==> src/rtl/tx_spi_fifo.sv <==
// Buffers words from an SPI slave into a first-word-fall-through FIFO for a packet framer.
// Latency: a strobe rising edge writes the same cycle; the word is visible on fr_* the next cycle.
// Backpressure: spi_data_request throttles the SPI master; a push into a full FIFO is dropped (overrun).
// Optional build macro TX_JABBER_EN adds a per-packet cycle limit that sets jabber and flushes.
module tx_spi_fifo #(
  parameter int DATA_W     = 8,
  parameter int DEPTH      = 4,
  parameter int JABBER_MAX = 1048575
) (
  input  logic                     clk,
  input  logic                     reset,
  input  logic [15:0]              spi_data,
  input  logic                     spi_data_strobe,
  output logic                     spi_data_request,
  input  logic                     go,
  input  logic                     abort,
  output logic [DATA_W-1:0]        fr_data,
  output logic                     fr_eop,
  output logic                     fr_valid,
  input  logic                     fr_ready,
  output logic [$clog2(DEPTH):0]   level,
  output logic                     overrun,
  output logic                     underrun,
  output logic                     jabber
);

  localparam int PTR_W = $clog2(DEPTH);
  localparam int LVL_W = PTR_W + 1;
  localparam logic [LVL_W-1:0] FULL_LVL = LVL_W'(DEPTH);
  localparam logic [LVL_W-1:0] REQ_LVL  = LVL_W'(DEPTH - 1);

  typedef enum logic [1:0] {S_IDLE, S_FILL, S_DRAIN} state_t;

  state_t             state_q, state_d;
  logic               strobe_q;
  logic [PTR_W-1:0]   wr_ptr_q, wr_ptr_d, rd_ptr_q, rd_ptr_d;
  logic [LVL_W-1:0]   level_q, level_d;
  logic               req_q, req_d;
  logic               overrun_q, overrun_d;
  logic               underrun_q, underrun_d;
  logic [DATA_W:0]    mem_q [DEPTH];

  logic strobe_edge, data_edge, full, pop, push, kill, go_acc, jab_hit;

  // Bits above the payload width are don't-care for narrow builds.
  logic unused_spi_bits;
  assign unused_spi_bits = &{1'b0, spi_data[13:0]};

  assign strobe_edge = spi_data_strobe & ~strobe_q;
  assign data_edge   = strobe_edge & spi_data[14];
  assign fr_valid    = (level_q != '0);
  assign full        = (level_q == FULL_LVL);
  assign pop         = fr_valid & fr_ready;
  // Abort (or a jabber timeout) wins over every other input this cycle.
  assign kill        = abort | jab_hit;
  // A simultaneous pop frees the slot, so a full FIFO can still accept.
  assign push        = data_edge & (~full | pop) & ~kill;
  assign go_acc      = (state_q == S_IDLE) & go & ~kill;

  assign fr_data          = mem_q[rd_ptr_q][DATA_W-1:0];
  assign fr_eop           = mem_q[rd_ptr_q][DATA_W];
  assign level            = level_q;
  assign spi_data_request = req_q;
  assign overrun          = overrun_q;
  assign underrun         = underrun_q;

`ifdef TX_JABBER_EN
  localparam int CNT_W = $clog2(JABBER_MAX + 1);
  localparam logic [CNT_W-1:0] CNT_LAST = CNT_W'(JABBER_MAX - 1);

  logic [CNT_W-1:0] jcnt_q, jcnt_d;
  logic             jabber_q, jabber_d;
  logic             busy;

  assign busy    = (state_q != S_IDLE);
  // The counter becomes JABBER_MAX on this edge: time is up for the packet.
  assign jab_hit = busy & (jcnt_q == CNT_LAST);
  assign jabber  = jabber_q;

  // Packet-duration counter and its sticky flag.
  always_comb begin
    jcnt_d   = jcnt_q;
    jabber_d = jabber_q;
    if (go_acc) begin
      jcnt_d   = '0;
      jabber_d = 1'b0;
    end else if (jab_hit) begin
      jcnt_d   = '0;
      jabber_d = 1'b1;
    end else if (busy) begin
      jcnt_d   = jcnt_q + CNT_W'(1);
    end
  end

  // Jabber registers.
  always_ff @(posedge clk or posedge reset) begin
    if (reset) begin
      jcnt_q   <= '0;
      jabber_q <= 1'b0;
    end else begin
      jcnt_q   <= jcnt_d;
      jabber_q <= jabber_d;
    end
  end
`else
  assign jab_hit = 1'b0;
  assign jabber  = 1'b0;
`endif

  // Next-state: FIFO pointers/level, packet FSM, request and sticky flags.
  always_comb begin
    state_d    = state_q;
    wr_ptr_d   = wr_ptr_q;
    rd_ptr_d   = rd_ptr_q;
    level_d    = level_q;
    overrun_d  = overrun_q;
    underrun_d = underrun_q;

    if (push) wr_ptr_d = wr_ptr_q + PTR_W'(1);
    if (pop)  rd_ptr_d = rd_ptr_q + PTR_W'(1);
    if (push && !pop)      level_d = level_q + LVL_W'(1);
    else if (pop && !push) level_d = level_q - LVL_W'(1);

    if (data_edge && full && !pop && !kill) overrun_d = 1'b1;
    if (fr_ready && !fr_valid && state_q == S_FILL) underrun_d = 1'b1;

    case (state_q)
      S_IDLE:  if (go_acc) begin
                 state_d    = S_FILL;
                 overrun_d  = 1'b0;
                 underrun_d = 1'b0;
               end
      S_FILL:  if (strobe_edge && spi_data[15]) state_d = S_DRAIN;
      S_DRAIN: if (level_q == '0) state_d = S_IDLE;
      default: state_d = S_IDLE;
    endcase

    if (kill) begin
      state_d  = S_IDLE;
      wr_ptr_d = '0;
      rd_ptr_d = '0;
      level_d  = '0;
    end

    req_d = (state_d == S_FILL) && (level_d < REQ_LVL);
  end

  // Control state registers.
  always_ff @(posedge clk or posedge reset) begin
    if (reset) begin
      state_q    <= S_IDLE;
      strobe_q   <= 1'b0;
      wr_ptr_q   <= '0;
      rd_ptr_q   <= '0;
      level_q    <= '0;
      req_q      <= 1'b0;
      overrun_q  <= 1'b0;
      underrun_q <= 1'b0;
    end else begin
      state_q    <= state_d;
      strobe_q   <= spi_data_strobe;
      wr_ptr_q   <= wr_ptr_d;
      rd_ptr_q   <= rd_ptr_d;
      level_q    <= level_d;
      req_q      <= req_d;
      overrun_q  <= overrun_d;
      underrun_q <= underrun_d;
    end
  end

  // Storage array; contents are qualified by level, so no reset is needed.
  always_ff @(posedge clk) begin
    if (push) mem_q[wr_ptr_q] <= {spi_data[15], spi_data[DATA_W-1:0]};
  end

endmodule

==> config.mk <==
export PLATFORM = asap7
export DESIGN_NAME = tx_spi_fifo
export DESIGN_NICKNAME = d
export VERILOG_FILES = /design/src/rtl/tx_spi_fifo.sv
export SDC_FILE = /design/constraint.sdc
export NUM_CORES = 1
export LEC_CHECK = 0
export BUFFER_PORTS_ARGS = -buffer_cell BUFx2_ASAP7_75t_R
export CORE_MARGIN = 0.5
export CORE_UTILIZATION = 40
export CORNER = BC
export DETAILED_ROUTE_END_ITERATION = 10
export PLACE_DENSITY = 0.69
export SLEW_MARGIN = 20
export SYNTH_ARGS = -nofsm -noshare
export SYNTH_HDL_FRONTEND = slang
export SYNTH_SLANG_ARGS = --single-unit
==> constraint.sdc <==
# times in ps, capacitances in fF
create_clock -name clk -period 380 [get_ports clk]
set_clock_uncertainty 15 [all_clocks]
set_input_delay 76 -clock clk [delete_from_list [all_inputs] [get_ports clk]]
set_output_delay 76 -clock clk [all_outputs]
set_load 10 [all_outputs]
==> results.txt, run 1 <==
- The core region is roughly 90 sq um.
* Total inserted antenna cells: 0
- Sequential cell area: around 15 sq um
- The congestion estimate from routability-driven global placement came to between 0.5 and 0.6.
* Stage delay of the slowest cell on the critical path: 74 ps
- Number of global-route vias before repair: approximately 2200
* Number of input and output port buffers inserted: 31
- GRT Resource Usage Total: 6.62%
- Entering global routing, the biggest net connects 29 pins.
- Clock period minus worst slack: between 300 and 400 ps
- For this run, the top clock speed supported by timing is approximately 3.1 GHz.
* Sequential fraction of design power: a little over two fifths
- Cell internal power was estimated by the tool at ~0.00034 W.
* Filler Cells Inserted: between 400 and 500
- For the worst setup path, the data required time is approximately 290 ps.
* Crit path kind: flip-flop to primary output
* Path type of the worst min-delay path: primary input to flip-flop
* RSZ-0062 raised after global routing: no
* Filler-free cell count of the finished design: about 380
- Count of hold-fix buffers inserted at cts: 0
* Fraction of power consumed by combinational cells: between 20% and 30%
* Net switching component of the power: about 0.00015 W
* Tightest slew margin relative to the limit: 59.3%
* Signal arrival time at the worst endpoint: about 240 ps
- The worst-case IR drop observed on VDD is 0.00362 V.
- Total number of H-tree levels: 2
- Buf+Inv Stages, Crit Path: 2
- Result of the run: complete, no violations
- STA classifies the critical path startpoint as a flip-flop.
* Total number of placement rows: 35
- The wire-length estimate of the detail-placed layout is between 300 and 400 microns.
- Final hold vios: 0
- Along the worst path, the maximum fanout reaches 11.
- Total power divided by cell area: about 12000 nW/um^2
* Count of instances resized after the clock tree is built: 0
* Post-layout net count: ~330
- After detailed routing, the average wire length per cell comes to around 1.5 microns.
- Summing all non-filler instances in the final layout gives an area of just over 40 sq um.
- Placed Instance Area: 39.2 sq um
- The post-route netlist has roughly two fifths of its cells at a drive strength greater than 1.
- The average instance in the mapped netlist occupies 0.136 sq um.
- Count of warnings emitted by yosys: 1
- In this run the vertical extent of the chip is around 11 microns.
* Cell variety after synth: 35
* Cells after Synth: 270
- The most used flip-flop cell after synthesis is DFFHQNx1.
* Least-Margin Pin Slew: 130 ps
- The first detailed-routing pass took 2 iterations.
- Global-route wire length before repair: approximately 950 microns
- 39 I/O pins were placed.
- Sequential-to-total area share from yosys stat: between 40% and 50%
- Post-route antenna net violation count: 0
- Sorting the synthesized cells by area gives the leading types as DFFHQNx1 29%, DFFASRHQNx1 13%, OA21x2 11%, NAND2x1 11%, AO21x1 3.3%.
* Clock tree buffer depth: 2
* Leak: 25.0 nW
- The synthesized netlist occupies a cell area of about 37 sq um.
- Crit-path cells: INVx1 > OA211x2 > AO21x1 > BUFx2
- Top cell type by total area after synthesis: DFFHQNx1
* Area taken by multi-input logic gates: around 17 sq um
- Number of storage elements in the synthesis netlist: 49
* Area fraction of the dominant cell type after synthesis: ~29%
* Setup_tns: 0 ps
* Number of slew-limit violations in the final report: 0
* Via count of the routed design: 2292
* Sw Ratio: a little under a third
* DIE AREA: 112 sq um
* Number of violations reported at the end of detailed-routing iteration 0: 29
- Detailed-route DRC error count: 0
- Relative to the synthesized area, the layout overhead comes to 10.8%.
- In the synthesized netlist the async set-or-reset flop fraction comes to a little over a quarter.
* CTS Root Buffer Type: BUFx2
- After detailed routing, the number of vias per cell comes to between 6 and 7.
* Final Setup Violations: 0
- Endpoint type of the worst setup path: primary output
- Across the run, the number of max-cap violations was 0.
* Residual overflow from global routing: 0
- Of the available clock period, the critical path in the final layout requires around 86%.
- On the critical path, the stage with the largest delay is an instance of DFFASRHQNx1.
- Once the floorplan was initialized, standard cells occupied between 40% and 50% of the core.
- CTS saw 49 sinks.
- Number of buffers inserted during clock tree synthesis: 5
- Setup Buffers After CTS: 0
- Horizontal die dimension: about 11 microns
- Cell family with most CP delay: flip-flops
- Clock latency on the worst-skew pair: roughly 42 ps
- After clock tree synthesis, the clock-pin slew on the worst setup and hold paths is between 30 and 40 ps.
- Counting tap cells, the placed design contains a total of ~370 instances.
* Clock power frac: between 30% and 40%
- Clock tree from TritonCTS: done
- For this block, the routed nets add up to approximately 560 microns of wire.
## power groups by stage
| stage | sequential [W] | combinational, W | clock (W) |
|---|---|---|---|
| after floorplan | 0.000214 | 0.0000973 | 0 |
| after global placement | 0.000216 | 0.000115 | 0 |
| after detailed placement | 0.000217 | 0.000115 | 0 |
| after CTS | 0.000210 | 0.000115 | 0.000160 |
| after global routing | 0.000211 | 0.000119 | 0.000166 |
| final | 0.000210 | 0.000115 | 0.000159 |
## cells in the mapped netlist (4+ instances only)
cell type and n:
AND2x2 4, AND3x1 4, AND4x1 4, AO21x1 14, BUFx2 6, BUFx6f 5
DFFASRHQNx1 13, DFFHQNx1 36, INVx1 28, NAND2x1 45, NOR2x1 7, OA211x2 9
OA21x2 40, OAI21x1 10, OR2x2 9, OR4x1 6
## through the flow
stage                     hold slack [ps]  power (W)  worst slack, ps  util, %
final                                15.5   0.000483             52.7     45.2
after global routing                 12.4   0.000496             40.6     45.2
after CTS                            14.8   0.000485             48.6     45.2
after detailed placement             25.0   0.000332             84.3     43.7
after global placement               24.9   0.000331             85.4     43.7
after floorplan                      23.2   0.000312              140        -
## worst register-to-register path: stages (launching register included)
cell	delay (ps)
DFFASRHQNx1	79
AND4x2	33
OR4x1	78
NAND2x1	26
OA21x2	18
## state kept, by name, summed over array words and instances (netlist names)
signal	cells
mem_q	36
underrun	1
level	3
wr_ptr_q	2
strobe_q	1
rd_ptr_q	2
overrun	1
state_q	2
spi_data_request	1
## cell families (layout without fill, tap and decap cells)
kind of cell	Yosys count	after routing	synth area share, %
compound gates	76	76	21.6
xor+xnor	3	3	1.31
buf+inv	46	69	9.95
flops	49	49	42.1
other cells	2	14	0.239
simple gates	94	94	24.8
## final cells by class
| type | instances | share of cell area, % |
|---|---|---|
| tie cells | 14 | 1.51 |
| repair buffers | 32 | 5.78 |
| flip-flops and latches | 49 | 38.0 |
| inverters | 29 | 3.30 |
| clock buffers | 8 | 3.30 |
| multi-input cells | 173 | 43.1 |
| well taps | 70 | 5.03 |
## routing by layer
layer  track usage [%]  up-vias  wire length (microns)
M7                   0        -                      0
M3                12.9       84                    279
M2                15.6     1250                    233
M5                2.35        0                     16
M4                1.39       20                     34
M6                   0        0                      0
M1                   -      938                      -
## layout by cell type (no fill, tap or decap), drive strengths merged, types with 2 or more instances in the layout
cell type | synthesis | routed
AND2 | 4 | 4
AND3 | 5 | 5
AND4 | 6 | 6
AO21 | 15 | 15
BUF | 17 | 40
DFFASRHQN | 13 | 13
DFFHQN | 36 | 36
INV | 29 | 29
NAND2 | 48 | 48
NOR2 | 7 | 7
NOR3 | 2 | 2
OA21 | 40 | 40
OA211 | 9 | 9
OAI21 | 10 | 10
OR2 | 10 | 10
OR3 | 4 | 4
OR4 | 7 | 7
TIEHI | 1 | 13
XNOR2 | 3 | 3
## worst paths after layout
path,from,cells after the start,slack [ps],endpoint
max reg2reg,level[1]$_DFF_PP0_,4,123,mem_q[1][1]$_DFFE_PP_
min in group asynchronous,reset,2,30,rd_ptr_q[0]$_DFFE_PP0P_
max,rd_ptr_q[1]$_DFFE_PP0P_,4,53,fr_data[4]
min,spi_data_strobe,1,15,strobe_q$_DFF_PP0_
min reg2reg,underrun$_DFF_PP0_,1,25,underrun$_DFF_PP0_
max in group asynchronous,reset,2,302,wr_ptr_q[1]$_DFFE_PP0P_
Power figures use the tool's default switching activity.
==> inputs of run 2 (changes only) <==
--- a/config.mk
+++ b/config.mk
@@ -7,10 +7,11 @@
 export LEC_CHECK = 0
 export BUFFER_PORTS_ARGS = -buffer_cell BUFx2_ASAP7_75t_R
 export CORE_MARGIN = 0.5
-export CORE_UTILIZATION = 40
+export CORE_UTILIZATION = 62
 export CORNER = BC
 export DETAILED_ROUTE_END_ITERATION = 10
-export PLACE_DENSITY = 0.69
+export PLACE_DENSITY = 0.94
+export SETUP_SLACK_MARGIN = 10.0
 export SLEW_MARGIN = 20
 export SYNTH_ARGS = -nofsm -noshare
 export SYNTH_HDL_FRONTEND = slang
==> run 2 against run 1 <==
Cell count is 3.7% lower. Register-to-register slack gained 2 ps. Largest power group unchanged. Maximum frequency down 2.1%. First-iteration DRC count grew 76%. Setup slack got worse by 7.2 ps. Non-clock buffer count is the same. Core utilization up 24 points. Critical path depth stayed put. Highest routed layer unchanged.
==> results.txt, run 2 (synthesized netlist as in run 1, its figures left out) <==
- The remaining design rule violation count came to 0 (unchanged).
* Total power of the final layout: 0.000451 W (-6.8%)
* Leak: 24.6 nW (-1.6%)
- In this run the worst hold path is classified as primary input to flip-flop.
- The count of nets left with antenna violations after detail routing is 0 (unchanged).
* Number of global-route vias before repair: 2094 (-3.7%)
- Traced cell by cell, the critical path runs through INVx1 > OAI21x1 > AO21x1 > BUFx2.
- Drt total wl: 542 microns (-3.7%)
* Number of buffers inserted during clock tree synthesis: 5 (unchanged)
- Leading cell type in the layout, fill and taps excluded: NAND2x1
- The worst voltage drop across the vdd grid was 0.00286 V (-21%).
- The required time of the critical path came to 289 ps (about the same).
* Final Setup Violations: 0 (unchanged)
- The initial cell density of the core came to 63.7% (+23 points).
* GRT Resource Usage Total: 9.39% (+2.8 points)
- Placer congestion estimate: 0.496 (-5.0%)
- The maximum clock frequency came to 2.99 GHz (-2.1%).
- Stage delay of the slowest cell on the critical path: 81 ps (+7 ps)
- Proportion of layout cells with a drive suffix above 1: 38.7% (unchanged)
- The number of placed I/O pins was 39 (unchanged).
* Top metal layer carrying routed signals: M5
* Slowest cell on the critical path: DFFASRHQNx1
- DIE AREA: 75.5 sq um (-32%)
- The library cells used most frequently in the layout, excluding fill and tap cells, are 45 x NAND2x1, 40 x OA21x2, 36 x BUFx2, 36 x DFFHQNx1, 28 x INVx1.
* Signal arrival time at the worst endpoint: 243 ps (+7 ps)
- Clock tree from TritonCTS: done
- The first-pass GRT wire length was 900 microns (-5.2%).
- M4 WL: 62 microns (+82%)
- Filler Cells Inserted: 297 (-40%)
- Result of the run: complete, no violations
* Area added between synthesis and finish: 8.67%
* Clock period minus worst slack: 334 ps (+7.17 ps)
- Drt wl/cell: 1.50 microns (about the same)
- The count of antenna diodes in the layout was 0 (unchanged).
* Post-layout net count: 326 (unchanged)
- The clock transition at the register clock pins on the worst setup and hold paths after CTS is 35 ps (about the same).
- The number of detailed-routing iterations run before antenna repair came to 2 (unchanged).
- Final hold vios: 0 (unchanged)
- The via density per instance was 6.45 (+5.5%).
- The count of hold-fix buffers inserted at cts is 0 (unchanged).
* Least-Margin Pin Slew: 130 ps (-0.00912 ps)
* Crit path kind: flip-flop to primary output
* RSZ-0062 raised after global routing: no
- Via count of the routed design: 2328 (+1.6%)
- The clock insertion delay at the later pin of the skew report was 43 ps (about the same).
- Detail Placement HPWL: 374 microns (-0.93%)
* Register with the highest flop count: mem_q
- The maximum fanout count along the critical path came to 14 (+3).
- Total power divided by cell area: 11300 nW/um^2 (-5.0%)
- Endpoint type of the worst setup path: primary output
- Number of violations reported at the end of detailed-routing iteration 0: 51 (+76%)
* Clock tree buffer depth: 2 (unchanged)
- Horizontal die dimension: 8.69 microns (-18%)
- The M3 wirelength from detailed routing was 255 microns (-8.6%).
- Max reg flops: 36 (unchanged)
- The clock sink total came to 49 (unchanged).
- The number of levels in the clock H-tree was 2 (unchanged).
- Count of instances resized after the clock tree is built: 0 (unchanged)
- The core outline area was 57.6 sq um (-36%).
- Setup_tns: 0 ps (unchanged)
- The tree is rooted in a BUFx2.
- Maximum capacitance violations: 0 (unchanged)
- The final-report max-slew violation count came to 0 (unchanged).
- Core utilization of the finished layout: 69.2% (+24 points)
* Number of input and output port buffers inserted: 31 (unchanged)
* Total number of placement rows: 28 (-20%)
- The final global-route overflow total came to 0 (unchanged).
- WL M2: 207 microns (-11%)
- The vertical extent of the die is 8.69 microns (-18%).
* Maximum number of pins on one net before global-route repair: 20 (-31%)
- The worst hold slack after final layout was 13.3 ps (-2.22 ps).
- Tightest slew margin relative to the limit: 59.3% (about the same)
* Period utilization: 88.0% (+1.9 points)
* Setup Buffers After CTS: 0 (unchanged)
- Crit path launch type: flip-flop
## run 2: metal layers
layer | global-route usage, % | vias to the layer above
M1 | - | 938
M2 | 22.7 | 1220
M3 | 17.5 | 147
M4 | 2.98 | 23
M5 | 3.06 | 0
M6 | 0 | 0
M7 | 0 | -
## run 2: worst paths after layout
kind                            cells after the start  slack (ps)               endpoint                     from
worst max register to register                      4         125  mem_q[2][0]$_DFFE_PP_       level[1]$_DFF_PP0_
max in group asynchronous                           2         301     level[2]$_DFF_PP0_                    reset
worst max-delay path                                4          46             fr_data[2]  rd_ptr_q[0]$_DFFE_PP0P_
worst min-delay path                                1          13     strobe_q$_DFF_PP0_          spi_data_strobe
min in group asynchronous                           2          29     underrun$_DFF_PP0_                    reset
worst min register to register                      1          26     underrun$_DFF_PP0_       underrun$_DFF_PP0_
## run 2: critical path: cells and delay by family, from the launching register on
family | cells | cell delay, ps
flip-flops | 1 | 81
buffers and inverters | 2 | 82
AO/OA/AOI/OAI | 2 | 34
## run 2: per-stage QoR
stage,instances,setup WS (ps),area (sq um)
CTS,361,43.7,39.8
finish,361,45.5,39.8
global placement,353,87.4,38.8
global route,361,34.1,39.8
detailed placement,353,85.3,38.8
floorplan,282,140,37.2
## run 2: cell type report
| class | count | area, sq um | area share [%] |
|---|---|---|---|
| Timing Repair Buffer | 32 | 2.35 | 5.90 |
| Sequential cell | 49 | 15.4 | 38.7 |
| Tap cell | 56 | 1.63 | 4.10 |
| Clock inverter | 2 | 0.175 | 0.439 |
| Inverter | 29 | 1.34 | 3.37 |
| Tie cell | 14 | 0.612 | 1.54 |
| Clock buffer | 6 | 0.802 | 2.01 |
| Multi-Input combinational cell | 173 | 17.5 | 43.9 |
## run 2: report_power, final
| group | internal, W | leakage (nW) | switching, W | total, W |
|---|---|---|---|---|
| clock network | 0.0000573 | 0.805 | 0.0000688 | 0.000126 |
| logic | 0.0000459 | 17.7 | 0.0000680 | 0.000114 |
| registers | 0.000197 | 6.09 | 0.0000140 | 0.000211 |
| total | 0.000300 | 24.6 | 0.000151 | 0.000451 |
==> inputs of run 3 (changes only) <==
==> constraint.sdc (replaced) <==
# times in ps, capacitances in fF
create_clock -name clk -period 415 [get_ports clk]
set_clock_uncertainty 15 [all_clocks]
set_input_delay 83 -clock clk [delete_from_list [all_inputs] [get_ports clk]]
set_output_delay 83 -clock clk [all_outputs]
set_load 10 [all_outputs]
==> run 3 against run 2 <==
Register-to-register slack gained 36 ps. Sequential power shrank 9%. Die area is the same. Critical path type unchanged. Sequential share of layout area grew 0.36 points.
==> results.txt, run 3 (synthesized netlist as in run 1, its figures left out) <==
- The sequential cell area was 15.4 sq um (unchanged).
- On the critical path, the stage with the largest delay is an instance of DFFASRHQNx1.
- Proportion of layout cells with a drive suffix above 1: 38.7% (unchanged)
- Filler Cells Inserted: 310 (+4.4%)
- Tightest slew margin relative to the limit: 60.1% (+0.87 points)
* Leading cell type in the layout, fill and taps excluded: NAND2x1
- STA classifies the critical path startpoint as a flip-flop.
- The total clock buffers created by CTS was 5 (unchanged).
- Setup Buffers After CTS: 0 (unchanged)
- Post-layout net count: 326 (unchanged)
- The final-report setup violation count is 0 (unchanged).
- In this run the critical register-to-register path is captured at mem_q[0][1]$_DFFE_PP_.
- Count of instances resized after the clock tree is built: 0 (unchanged)
- The critical path goes through INVx1 > OA211x2 > AO21x1 > BUFx2.
- Period utilization: 82.0%
* Required time of the worst setup path: 317 ps (+28 ps)
* GRT Resource Usage Total: 9.13% (-0.26 points)
* Detailed-route DRC error count: 0 (unchanged)
* Maximum achievable frequency: slightly below 3 GHz
- The half-perimeter wire length of the detailed placement result was 372 microns (-0.62%).
- The core outline area is 57.6 sq um (unchanged).
- The clock sink total was 49 (unchanged).
* Maximum fanout encountered on the critical timing path: 11 (-3)
- Clock latency on the worst-skew pair: 42 ps (-2 ps)
* Register with the highest flop count: mem_q
* Least-Margin Pin Slew: 128 ps (-2.77 ps)
- The final global-route overflow total is 0 (unchanged).
* Crit path kind: flip-flop to primary output
* Worst Reg2Reg Path Length in Cells: 4 (unchanged)
- The routed wire length was 535 microns (-1.3%).
- Commonest cells after routing, fill and taps aside: 45 x NAND2x1, 40 x OA21x2, 37 x BUFx2
- Leak: 24.2 nW (-1.7%)
- The tree is rooted in a BUFx2.
- Clock tree from TritonCTS: done
- Tightest hold margin: 22.1 ps (+8.84 ps)
* Maximum number of pins on one net before global-route repair: 20 (unchanged)
- The area growth from synthesis to layout is 7.68%.
- Total power divided by cell area: 9610 nW/um^2 (-15%)
- Placer congestion estimate: 0.499 (+0.44%)
- Worst IR Drop VDD: 0.00234 V (-18%)
* Clk slew on worst S/H paths: 32 ps (-3 ps)
- In this run the worst hold path is classified as primary input to flip-flop.
- The hold violation total from the final report came to 0 (unchanged).
* Count of hold-fix buffers inserted at cts: 0 (unchanged)
* Total inserted antenna cells: 0 (unchanged)
- The worst path arrival time came to 242 ps (about the same).
* Setup_tns: 0 ps (unchanged)
- Critical Path Source: rd_ptr_q[1]$_DFFE_PP0P_
* Number of input and output port buffers inserted: 31 (unchanged)
- R2R Path Start: level[1]$_DFF_PP0_
* Maximum capacitance violations: 0 (unchanged)
* Drt wl/cell: 1.48 microns (-1.3%)
* Clock tree buffer depth: 2 (unchanged)
- Count of pins on the block boundary: 39 (unchanged)
- Number of global-route vias before repair: 2063 (-1.5%)
* RSZ-0062 raised after global routing: no
- The vertical extent of the die was 8.69 microns (unchanged).
- Global-route wire length before repair: 876 microns (-2.7%)
* Area taken by multi-input logic gates: 17.5 sq um (unchanged)
* Result of the run: complete, no violations
* Reg2Reg Setup Slack: 161 ps (+36 ps)
- Stage delay of the slowest cell on the critical path: 76 ps (-5 ps)
- The number of levels in the clock H-tree came to 2 (unchanged).
* Horizontal die dimension: 8.69 microns (unchanged)
- The smallest clock period supported by the final layout is computed as around 340 ps.
* Via count of the routed design: 2321 (-0.30%)
- The worst setup path is captured at a primary output.
* Routed via count divided by cell count: 6.43 (-0.30%)
- Total number of placement rows: 28 (unchanged)
- Max reg flops: 36 (unchanged)
- The initial cell density of the core came to 63.7% (unchanged).
- Number of slew-limit violations in the final report: 0 (unchanged)
- Worst setup path end: fr_data[3]
- Number of violations reported at the end of detailed-routing iteration 0: 22 (-57%)
- The count of nets left with antenna violations after detail routing is 0 (unchanged).
- Length of the first detailed-routing pass in iterations: 3 (+1)
- The area enclosed by the die boundary came to 75.5 sq um (unchanged).
## run 3: cell types whose count changed in the layout (fill, tap and decap cells not counted)
cell	before	now
BUFx2	36	37
BUFx24	1	0
## run 3: final cells by class
cell class | count | share of cell area [%]
multi-input cells | 173 | 44.3
clock buffers | 6 | 1.11
tie cells | 14 | 1.55
flip-flops and latches | 49 | 39.1
inverters | 29 | 3.40
well taps | 56 | 4.14
repair buffers | 32 | 5.95
clock inverters | 2 | 0.443
## run 3: worst min path at each step
stage | start | to | cells after the start | slack (ps)
after global routing | spi_data_strobe | strobe_q$_DFF_PP0_ | 1 | 19
after global placement | underrun$_DFF_PP0_ | underrun$_DFF_PP0_ | 1 | 25
after floorplan | underrun$_DFF_PP0_ | underrun$_DFF_PP0_ | 1 | 23
final | spi_data_strobe | strobe_q$_DFF_PP0_ | 1 | 22
after CTS | spi_data_strobe | strobe_q$_DFF_PP0_ | 1 | 22
after detailed placement | underrun$_DFF_PP0_ | underrun$_DFF_PP0_ | 1 | 25
## run 3: per-stage QoR
step                      util [%]  instance area, sq um  setup WS [ps]  std cells  total power, W
after floorplan                  -                  37.2            168        282        0.000285
after global placement        67.5                  38.8            116        353        0.000302
after detailed placement      67.5                  38.8            114        353        0.000303
after CTS                     68.5                  39.5           78.4        361        0.000380
after global routing          68.5                  39.5           68.0        361        0.000389
final                         68.5                  39.5           74.9        361        0.000379
## run 3: where the power goes
part           internal [W]  switching (W)
sequential         0.000180      0.0000128
combinational     0.0000420      0.0000623
clock             0.0000232      0.0000588
total              0.000245       0.000134
## run 3: critical path, delay by kind of cell (launching register included)
| family | cells | cell delay [ps] |
|---|---|---|
| buf+inv | 2 | 62 |
| compound gates | 2 | 58 |
| flops | 1 | 76 |
## run 3: per-layer routing
metal / track usage [%] / vias up / routed length, microns
M1: - / 938 / -
M2: 22.3 / 1220 / 221
M3: 16.3 / 134 / 246
M4: 3.04 / 29 / 48
M5: 3.57 / 0 / 19
M6: 0 / 0 / 0
M7: 0 / - / 0
